File: src/rtl/pipe_reg_hs.sv
// pipe_reg_hs: DEPTH-stage elastic register chain with valid/ready on both
// sides. Empty stages fill immediately so a downstream stall lets upstream
// words pack forward. Includes a synchronous flush and a registered occupancy.
module pipe_reg_hs #(
  parameter int               WIDTH     = 8,
  parameter int               DEPTH     = 2,
  parameter logic [WIDTH-1:0] RESET_VAL = '0
) (
  input  logic             clk,
  input  logic             resetn,
  input  logic             flush,
  input  logic             s_valid,
  output logic             s_ready,
  input  logic [WIDTH-1:0] s_data,
  output logic             m_valid,
  input  logic             m_ready,
  output logic [WIDTH-1:0] m_data,
  output logic [3:0]       occupancy
);

  logic [DEPTH-1:0] vld_p;
  logic [WIDTH-1:0] dat_p [DEPTH];
  logic [DEPTH:0]   rdy;
  logic [DEPTH-1:0] vld_nxt;
  logic             out_of_reset;

  function automatic logic [3:0] popcount(input logic [DEPTH-1:0] bits);
    logic [3:0] cnt;
    cnt = '0;
    for (int i = 0; i < DEPTH; i++) begin
      cnt = cnt + {3'b000, bits[i]};
    end
    return cnt;
  endfunction

  // Ready chain from the output side: a stage can load if it is empty or its word moves on.
  always_comb begin : ready_chain
    logic r;
    r = m_ready;
    rdy = '0;
    rdy[DEPTH] = m_ready;
    for (int i = DEPTH - 1; i >= 0; i--) begin
      r = !vld_p[i] || r;
      rdy[i] = r;
    end
  end

  assign s_ready = rdy[0] && out_of_reset && !flush;
  assign m_valid = vld_p[DEPTH-1];
  assign m_data  = dat_p[DEPTH-1];

  // Next valid vector: flush clears everything, otherwise ready stages take the upstream valid.
  always_comb begin
    vld_nxt = vld_p;
    if (flush) begin
      vld_nxt = '0;
    end else begin
      if (rdy[0]) vld_nxt[0] = s_valid && s_ready;
      for (int i = 1; i < DEPTH; i++) begin
        if (rdy[i]) vld_nxt[i] = vld_p[i-1];
      end
    end
  end

  // Control state: stage valids, occupancy and the one-cycle post-reset input block.
  always_ff @(posedge clk or negedge resetn) begin
    if (!resetn) begin
      vld_p        <= '0;
      occupancy    <= '0;
      out_of_reset <= 1'b0;
    end else begin
      vld_p        <= vld_nxt;
      occupancy    <= popcount(vld_nxt);
      out_of_reset <= 1'b1;
    end
  end

  // Stage data: loads only when a valid word arrives, so bubbles never overwrite held data.
  always_ff @(posedge clk or negedge resetn) begin
    if (!resetn) begin
      for (int i = 0; i < DEPTH; i++) dat_p[i] <= RESET_VAL;
    end else if (flush) begin
      for (int i = 0; i < DEPTH; i++) dat_p[i] <= RESET_VAL;
    end else begin
      if (rdy[0] && s_valid && s_ready) dat_p[0] <= s_data;
      for (int i = 1; i < DEPTH; i++) begin
        if (rdy[i] && vld_p[i-1]) dat_p[i] <= dat_p[i-1];
      end
    end
  end

endmodule

File: config.mk
export PLATFORM = asap7
export DESIGN_NAME = pipe_reg_hs
export DESIGN_NICKNAME = d
export VERILOG_FILES = /design/src/rtl/pipe_reg_hs.sv
export SDC_FILE = /design/constraint.sdc
export NUM_CORES = 1
export LEC_CHECK = 0
export BUFFER_PORTS_ARGS = -buffer_cell BUFx2_ASAP7_75t_R
export CORE_MARGIN = 1
export CORE_UTILIZATION = 45
export CORNER = TC
export DETAILED_ROUTE_END_ITERATION = 6
export PLACE_DENSITY = 0.72
export SYNTH_ARGS = -nofsm -noshare
export SYNTH_HDL_FRONTEND = slang
export SYNTH_SLANG_ARGS = --single-unit
File: constraint.sdc
# times in ps, capacitances in fF
create_clock -name clk -period 340 [get_ports clk]
set_input_delay 51 -clock clk [delete_from_list [all_inputs] [get_ports clk]]
set_output_delay 51 -clock clk [all_outputs]
set_load 2 [all_outputs]
==> After elaboration in Yosys (flattened, before gate mapping) <==
Cells that the tools add are included.
{ "classes": {"muxes": 6, "add_sub_neg": 1, "n_reduce_logical": 13} }
{ "op_table": {"columns": ["operator", "count"], "rows": [
  ["two-way mux 16 bit", 1],
  ["two-way mux 8 bit", 2],
  ["logical AND 1 bit", 6],
  ["nonzero test 2 bit", 2],
  ["logical NOT 1 bit", 3],
  ["adder 1 x 1 -> 2 bit", 1],
  ["logical OR 1 bit", 2],
  ["two-way mux 1 bit", 2],
  ["two-way mux 2 bit", 1]
]} }
{ "word_totals": {"register_bits": 21, "inputBits": 13} }

==> Depth between registers and ports, before layout <==
Gate-level depths: netlist of run 1.
{ "logic_depth": {"word_depth": 9, "depth_mapped": 4, "depth_no_buf": 3} }

==> Worst setup path after synthesis of run 1 <==
No wires, ideal clock.
{ "synth_path": {"path_type": "register to output", "startpoint": "reg vld_p[0]", "endpoint": "out s_ready", "arrival_ps": 174.0, "path_stages_with_launch": 4, "slack_ps": 115.0, "path_buffers": 1, "path_cell_list": "DFFASRHQNx1 > OR3x2 > BUFx2 > AND2x2"} }
{ "synth_between": {"elab_chain_cells": 4} }
{ "synth_lines": {"columns": ["item", "line_no", "source"], "rows": [
  ["start, declared", "21", "logic [DEPTH-1:0] vld_p;"],
  ["start signal, assigned", "72", "vld_p <= vld_nxt;"],
  ["logical NOT 1 bit", "43", "r = !vld_p[i] || r;"],
  ["logical OR 1 bit", "43", null],
  ["logical AND 1 bit (2 in series)", "48", "assign s_ready = rdy[0] && out_of_reset && !flush;"],
  ["end, declared", "13", "output logic s_ready,"]
]} }
No other way between the ends.

==> Worst setup path after layout of run 1 <==
{ "layout_path": {"startpoint": "reg vld_p[1]", "endpoint": "out s_ready"} }
{ "layout_between": {"elab_chain_cells": 5} }
{ "layout_lines": {"columns": ["item", "line_no"], "rows": [
  ["logical NOT 1 bit", "43"],
  ["logical OR 1 bit (2 in series)", "43"],
  ["logical AND 1 bit (2 in series)", "48"]
]} }
No other way between the ends.

==> results of run 1 <==
==> registers in the layout (all words and copies together), names as in the netlist <==
signal        count
occupancy         2
vld_p             2
dat_p             8
m_data            8
out_of_reset      1
==> critical path: cells and delay by family, from the launching register on <==
kind,cells,cell delay (ps)
AND/OR/NAND/NOR,2,92
buffers and inverters,1,22
flip-flops,1,85
==> layer usage <==
| metal | vias up | global-route usage [%] | wire length, um |
|---|---|---|---|
| M4 | 16 | 2.85 | 27 |
| M5 | 0 | 2.16 | 14 |
| M2 | 519 | 10.9 | 86 |
| M1 | 366 | - | - |
| M3 | 55 | 10.5 | 115 |
| M6 | 0 | 0 | 0 |
| M7 | - | 0 | 0 |
==> layout make-up <==
cell class,instances,area share (%)
clock buffer,4,1.61
inverter,14,3.38
multi-input combinational,47,28.9
sequential,21,43.9
tap,42,6.76
tie,24,5.79
timing repair buffer,24,9.65
==> cell usage in the layout (no fill, tap or decap), types with 2 or more instances in the layout <==
| master | count |
|---|---|
| TIEHIx1 | 22 |
| TIELOx1 | 2 |
| AO21x2 | 8 |
| AO21x1 | 2 |
| OAI22x1 | 8 |
| BUFx2 | 28 |
| INVx1 | 14 |
| DFFASRHQNx1 | 21 |
| AOI21x1 | 2 |
| AND4x1 | 8 |
| NOR2x1 | 10 |
==> cells by family after synthesis <==
| family | count (synthesis) | share of synthesized area, % |
|---|---|---|
| compound gates | 22 | 18.4 |
| buf+inv | 31 | 12.7 |
| flops | 21 | 52.3 |
| other cells | 2 | 0.575 |
| simple gates | 25 | 16.0 |
==> final timing paths <==
kind | slack (ps) | start | end | cells past startpoint
hold reg to reg | 56 | m_data[1] | m_data[1] | 1
min in group clk | 33 | s_data[1] | dat_p[9] | 3
setup / recovery | 42 | vld_p[1] | s_ready | 3
max in group asynchronous | 306 | resetn | vld_p[0] | 1
setup reg to reg | 112 | vld_p[0] | dat_p[15] | 3
hold / removal | 11 | resetn | dat_p[10] | 1
==> power breakdown <==
| group | total (mW) | switching, mW | internal, mW | leakage [nW] |
|---|---|---|---|---|
| clock network | 0.0327 | 0.0206 | 0.0120 | 0.273 |
| registers | 0.0480 | 0.00209 | 0.0459 | 3.08 |
| logic | 0.0157 | 0.0100 | 0.00569 | 7.59 |
| total | 0.0964 | 0.0328 | 0.0636 | 11.0 |
==> stage by stage <==
step,utilization [%],setup WS (ps)
6_report,55.3,42.3
4_1_cts,55.3,42.7
3_3_place_gp,54.4,88.4
5_1_grt,55.3,34.7
2_1_floorplan,-,115
3_5_place_dp,54.4,84.5
==> results.tsv, run 1 <==
metric	value	unit
final period utilization	87.6	%
kind of critical path	flop to output port	
number of global-route vias before repair	964	
area of the multi-input gates	5.23	sq um
Sequential Area	7.96	sq um
total length of routed wires	244	um
max-cap violation count	0	
Worst Hold Class	input port to async pin	
ANT nets after route	0	
Site Rows	21	
Setup Skew	3.93	ps
Slew @ Worst Pin	106	ps
Port Buffers	24	
Critical Path RT	289	ps
final hold vios	0	
max incr delay on CP	85	ps
clk buf depth	2	
worst hold margin	10.7	ps
final max-slew violation count	0	
DR vias	956	
# setup viols final	0	
synth cell count leaders	21 x DFFASRHQNx1, 16 x BUFx2, 14 x INVx1	
placed cells	172	
Syn Area/Cell	0.151	sq um
WL per Instance	1.39	um
die height	7.81	um
setup TNS	0	ps
largest net degree at the start of global routing	22	
startpoint types	flop	
Core Area	32.8	sq um
DRC	0	
unrepaired setup endpoints after global routing	false	
Worst-Skew Late Latency	46	ps
Final min period	298	ps
Iteration-0 DRC Markers	15	
Filler cells	197	
# clock sinks	21	
HPWL Detailed	185	um
LEAKAGE	11.0	nW
PostCTS Resize Cnt	0	
CTS clk-pin slew, worst paths	34	ps
critical-path cell list	OR3x2 > AND2x2 > BUFx2	
post-CTS setup repair buffer count	0	
most frequent cell after synthesis	DFFASRHQNx1	
relative slew slack	66.9	%
Synth Flop Type	DFFASRHQNx1	
largest cells by area after synthesis	DFFASRHQNx1 52%, BUFx2 7.7%, OAI22x1 7.7%	
Synth cell types	21	
Pre-Repair DR Iteration Count	2	
GR Overflow Total	0	
routability cong.	0.475	
status	completed	
area delta synth->final	19.2	%
die area	61.0	sq um
Cell Area, Placed	17.8	sq um
slowest CP cell	DFFASRHQNx1	
Ys Warns	1	
number of nets in the final layout	148	
Root Buffer	BUFx2	
DR vias/cell	5.43	
post-route insts no fill	176	
Crit. End Element	output port	
VDD IR-drop max	3.42	mV
CTS tree	built	
Die Wd	7.81	um
share of layout cells above drive strength 1	30.6	%
Pwr Total	0.0964	mW
top-area cell type share of the netlist area	52.3	%
global-route wire length before repair	409	um
Mapped Cells	101	
GRT Util Overall	5.35	%
CTS Buf Count	3	
cell taking the most area after synthesis	DFFASRHQNx1	
Mapped Area	15.2	sq um
Fmax achieved	3360	MHz
CP Max Fanout	11	
starting density of the core	46.4	%
PD cells	5320	mW/mm^2
Post-CTS Hold Buffers	0	
fraction of the yosys area taken by sequential cells	52.3	%
post-synthesis async set-or-reset flop share	100	%
Final Instance Area	18.1	sq um
Top-Level Pins	27	
Yosys reg bits	21	
Critical Path AT	247	ps
antenna cells	0	
CTS H-tree depth	1	
(Power assumes the default switching activity.)
==> run 2, diff against run 1 <==
--- a/config.mk
+++ b/config.mk
@@ -7,10 +7,10 @@
 export LEC_CHECK = 0
 export BUFFER_PORTS_ARGS = -buffer_cell BUFx2_ASAP7_75t_R
 export CORE_MARGIN = 1
-export CORE_UTILIZATION = 45
+export CORE_UTILIZATION = 50
 export CORNER = TC
 export DETAILED_ROUTE_END_ITERATION = 6
-export PLACE_DENSITY = 0.72
+export PLACE_DENSITY = 0.79
 export SYNTH_ARGS = -nofsm -noshare
 export SYNTH_HDL_FRONTEND = slang
 export SYNTH_SLANG_ARGS = --single-unit
==> run 2 against run 1 <==
Clock-buffer cell count did not move. Die area fell by 7.5%. Flip-flop and latch count did not move. Combinational power barely moved. Sequential power barely moved. Largest cell class unchanged. Largest power group unchanged.
==> results.tsv, run 2 (synthesis results as in run 1) <==
metric	value	unit	change
status	completed		unchanged
Top Layer Used	M5		unchanged
DR WL M3	129	um	was 115 um
startpoint types	flop		unchanged
unrepaired setup endpoints after global routing	false		unchanged
antenna cells	0		unchanged
CP startpoint	vld_p[0]		was vld_p[1]
Worst-Skew Late Latency	47	ps	was 46 ps
GR Overflow Total	0		unchanged
Die Wd	7.51	um	was 7.81 um
CP Max Fanout	11		unchanged
# setup viols final	0		unchanged
Slew @ Worst Pin	103	ps	was 106 ps
max-cap violation count	0		unchanged
Fmax achieved	3390	MHz	was 3360 MHz
Site Rows	20		was 21
worst r2r src	vld_p[0]		unchanged
Cell Area, Placed	17.8	sq um	about the same
setup TNS	0	ps	unchanged
final max-slew violation count	0		unchanged
Final min period	295	ps	was 298 ps
Setup Skew	4.44	ps	was 3.93 ps
PD cells	5370	mW/mm^2	was 5320 mW/mm^2
VDD IR-drop max	2.90	mV	was 3.42 mV
Iteration-0 DRC Markers	14		was 15
final period utilization	86.8	%	was 87.6%
CTS H-tree depth	1		unchanged
relative slew slack	67.7	%	was 66.9%
DR vias	939		was 956
LEAKAGE	11.0	nW	unchanged
DRT M2 WL	83	um	was 86 um
ANT nets after route	0		unchanged
PostCTS Resize Cnt	0		unchanged
CTS clk-pin slew, worst paths	35	ps	was 34 ps
final hold vios	0		unchanged
die height	7.51	um	was 7.81 um
CTS Buf Count	3		unchanged
Pre-Repair DR Iteration Count	2		unchanged
HPWL Detailed	188	um	was 185 um
Critical Path RT	289	ps	about the same
starting density of the core	51.6	%	was 46.4%
WL per Instance	1.40	um	was 1.39 um
Final Instance Area	18.1	sq um	about the same
DR WL M4	20	um	was 27 um
Worst Hold Class	input port to async pin		unchanged
number of global-route vias before repair	922		was 964
most common cell after layout, fill and taps aside	BUFx2		unchanged
routability cong.	0.480		was 0.475
Pwr Total	0.0971	mW	was 0.0964 mW
total length of routed wires	243	um	was 244 um
Crit. End Element	output port		unchanged
DRC	0		unchanged
most frequent cells in the layout	28 x BUFx2, 22 x TIEHIx1, 21 x DFFASRHQNx1, 14 x INVx1, 10 x NOR2x1		unchanged
Port Buffers	24		unchanged
Root Buffer	BUFx2		unchanged
DR vias/cell	5.40		was 5.43
CTS tree	built		unchanged
GRT Util Overall	5.62	%	was 5.35%
number of nets in the final layout	148		unchanged
clk buf depth	2		unchanged
Post-CTS Hold Buffers	0		unchanged
Critical Path AT	244	ps	was 247 ps
area delta synth->final	18.8	%	was 19.2%
global-route wire length before repair	416	um	was 409 um
kind of critical path	flop to output port		unchanged
share of layout cells above drive strength 1	30.6	%	unchanged
Core Area	29.5	sq um	was 32.8 sq um
# clock sinks	21		unchanged
post-CTS setup repair buffer count	0		unchanged
Top-Level Pins	27		unchanged
die area	56.5	sq um	was 61.0 sq um
largest net degree at the start of global routing	22		unchanged
## run 2: cell counts in the layout (fill, tap and decap cells not counted)
Identical to the previous run, type by type.
## run 2: where the power goes
part	leakage, nW	total (mW)	internal [mW]	switching (mW)
clock	0.273	0.0334	0.0120	0.0213
sequential	3.08	0.0480	0.0458	0.00212
combinational	7.59	0.0157	0.00569	0.0100
total	11.0	0.0971	0.0636	0.0335
## run 2: critical path, stage by stage (launching register included)
cell and delay [ps]:
DFFASRHQNx1 84, OR3x2 61, AND2x2 30, BUFx2 21
## run 2: area by class of cell
cell class / count / area (sq um)
Clock buffer: 4 / 0.292
Fill cell: 172 / 11.4
Inverter: 14 / 0.612
Multi-Input combinational cell: 47 / 5.23
Sequential cell: 21 / 7.96
Tap cell: 40 / 1.17
Tie cell: 24 / 1.05
Timing Repair Buffer: 24 / 1.75
## run 2: worst paths after layout
| path | endpoint | slack, ps | depth (start not counted) |
|---|---|---|---|
| max reg2reg | dat_p[12] | 112 | 3 |
| max in group asynchronous | occupancy[1] | 305 | 1 |
| min reg2reg | m_data[5] | 55 | 1 |
| min | m_data[5] | 10 | 1 |
| max | s_ready | 45 | 3 |
| min in group clk | dat_p[8] | 32 | 3 |
## run 2: metal layers
metal / up-vias / GRT usage (%)
M1: 366 / -
M2: 516 / 11.6
M3: 42 / 11.5
M4: 15 / 2.37
M5: 0 / 2.06
M6: 0 / 0
M7: - / 0
## run 2: stage by stage
step	utilization, %	hold WS [ps]	cells	setup slack [ps]
floorplan	-	29.8	123	115
global placement	60.3	57.3	170	90.2
detailed placement	60.3	57.7	170	85.9
CTS	61.3	10.9	174	44.6
global route	61.3	9.75	174	36.7
finish	61.3	9.74	174	44.8
==> run 3, diff against run 2 <==
==> constraint.sdc (replaced) <==
# times in ps, capacitances in fF
create_clock -name clk -period 370 [get_ports clk]
set_input_delay 55.5 -clock clk [delete_from_list [all_inputs] [get_ports clk]]
set_output_delay 55.5 -clock clk [all_outputs]
set_load 2 [all_outputs]
==> run 3 against run 2 <==
Core utilization up 0.45 points. Die area unchanged. Final area rose by 0.73%. Highest routed layer unchanged. Critical path depth unchanged. Critical path type unchanged. Hold slack better by 1.9 ps. Power is 1.6% higher. Combinational power decreased by 8%. First-iteration DRC count increased by 7.1%.
==> results.tsv, run 3 (synthesis results as in run 1) <==
metric	value	unit	change
status	completed		unchanged
max incr delay on CP	85	ps	was 84 ps
GRT Util Overall	5.72	%	was 5.62%
Core Area	29.5	sq um	unchanged
buffers and inverters on the worst path	1		unchanged
placed cells	170		unchanged
CP Max Fanout	11		unchanged
Worst-Skew Late Latency	48	ps	was 47 ps
# setup viols final	0		unchanged
PD cells	5420	mW/mm^2	was 5370 mW/mm^2
CTS H-tree depth	1		unchanged
CP startpoint	vld_p[0]		unchanged
routability cong.	0.474		was 0.480
DR vias/cell	5.47		was 5.40
antenna cells	0		unchanged
WL per Instance	1.40	um	unchanged
area delta synth->final	19.7	%	was 18.8%
CTS clk-pin slew, worst paths	37	ps	was 35 ps
DR vias	952		was 939
die height	7.51	um	unchanged
critical-path cell list	OR3x2 > AND2x2 > BUFx2		unchanged
Critical Path RT	315	ps	was 289 ps
R2R cell count	3		unchanged
Worst Hold Class	input port to async pin		unchanged
GR Overflow Total	0		unchanged
worst setup margin	68.7	ps	was 44.8 ps
most common cell after layout, fill and taps aside	BUFx2		unchanged
Port Buffers	24		unchanged
number of nets in the final layout	148		unchanged
area of the multi-input gates	5.23	sq um	unchanged
crit path capture	s_ready		unchanged
global-route wire length before repair	415	um	was 416 um
DRT M2 WL	81	um	was 83 um
Pre-Repair DR Iteration Count	2		unchanged
Fmax achieved	3320	MHz	
post-CTS setup repair buffer count	0		unchanged
worst r2r src	vld_p[0]		unchanged
Filler cells	167		was 172
final hold vios	0		unchanged
# clock sinks	21		unchanged
Crit. End Element	output port		unchanged
Final min period	301	ps	
PostCTS Resize Cnt	0		unchanged
Pwr Total	0.0986	mW	was 0.0971 mW
Iteration-0 DRC Markers	15		was 14
worst hold margin	11.6	ps	was 9.74 ps
startpoint types	flop		unchanged
number of global-route vias before repair	914		was 922
post-route insts no fill	174		unchanged
final period utilization	81.4	%	
Top-Level Pins	27		unchanged
largest net degree at the start of global routing	22		unchanged
final max-slew violation count	0		unchanged
Final Instance Area	18.2	sq um	was 18.1 sq um
CP top delay family	simple AND/OR/NAND/NOR gates		unchanged
kind of critical path	flop to output port		unchanged
LEAKAGE	11.2	nW	was 11.0 nW
HPWL Detailed	185	um	was 188 um
VDD IR-drop max	2.75	mV	was 2.90 mV
Post-Place Worst Slack	108	ps	was 85.9 ps
DR WL M4	25	um	was 20 um
most frequent cells in the layout	27 x BUFx2, 22 x TIEHIx1, 21 x DFFASRHQNx1, 14 x INVx1, 10 x NOR2x1		was 28 x BUFx2, 22 x TIEHIx1, 21 x DFFASRHQNx1, 14 x INVx1, 10 x NOR2x1
Site Rows	20		unchanged
setup TNS	0	ps	unchanged
reg2reg end	dat_p[11]		was dat_p[12]
Critical Path AT	246	ps	was 244 ps
R2R Setup Slk	143	ps	was 112 ps
Slew @ Worst Pin	105	ps	was 103 ps
total length of routed wires	243	um	unchanged
die area	56.5	sq um	unchanged
clk buf depth	2		unchanged
share of layout cells above drive strength 1	30.6	%	unchanged
Die Wd	7.51	um	unchanged
CTS Buf Count	3		unchanged
DRC	0		unchanged
Sequential Area	7.96	sq um	unchanged
Setup Skew	4.74	ps	was 4.44 ps
ANT nets after route	0		unchanged
DR WL M3	126	um	was 129 um
Root Buffer	BUFx2		unchanged
Post-CTS Hold Buffers	0		unchanged
relative slew slack	67.2	%	was 67.7%
Util after Layout	61.8	%	was 61.3%
CTS tree	built		unchanged
unrepaired setup endpoints after global routing	false		unchanged
slowest CP cell	DFFASRHQNx1		unchanged
CP Depth	3		unchanged
Cell Area, Placed	17.8	sq um	unchanged
starting density of the core	51.6	%	unchanged
max-cap violation count	0		unchanged
-- run 3: metal layers --
layer	part of all wire, %	global-route usage (%)	vias up
M6	0	0	0
M3	52	11.8	53
M5	3.7	2.28	0
M2	33	11.3	516
M4	10	2.66	17
M1	-	-	366
M7	0	0	-
-- run 3: worst min-delay path by stage --
| stage | startpoint | end | slack, ps | cells past startpoint |
|---|---|---|---|---|
| final | resetn | m_data[3] | 12 | 1 |
| after global routing | resetn | m_data[3] | 12 | 1 |
| after CTS | resetn | m_data[3] | 13 | 1 |
| after detailed placement | m_data[6] | m_data[6] | 58 | 1 |
| after global placement | m_data[2] | m_data[2] | 57 | 1 |
| after floorplan | resetn | dat_p[10] | 34 | 0 |
-- run 3: cell type report --
class / instances / share of cell area [%]
inverter: 14 / 3.37
clock buffer: 4 / 2.32
sequential: 21 / 43.8
tie: 24 / 5.77
timing repair buffer: 24 / 9.62
tap: 40 / 6.41
multi-input combinational: 47 / 28.8
-- run 3: worst reg2reg max path: cells and delay by family, from the launching register on --
family             cells  stage delay (ps)
AOI/OAI and AO/OA      1               42
DFF                    1               83
and+or+nand+nor        2              101
-- run 3: power by group --
group,leakage [nW],total (mW),internal [mW],switching (mW)
Clock,0.512,0.0402,0.0197,0.0205
Combinational,7.59,0.0144,0.00523,0.00917
Sequential,3.08,0.0441,0.0421,0.00196
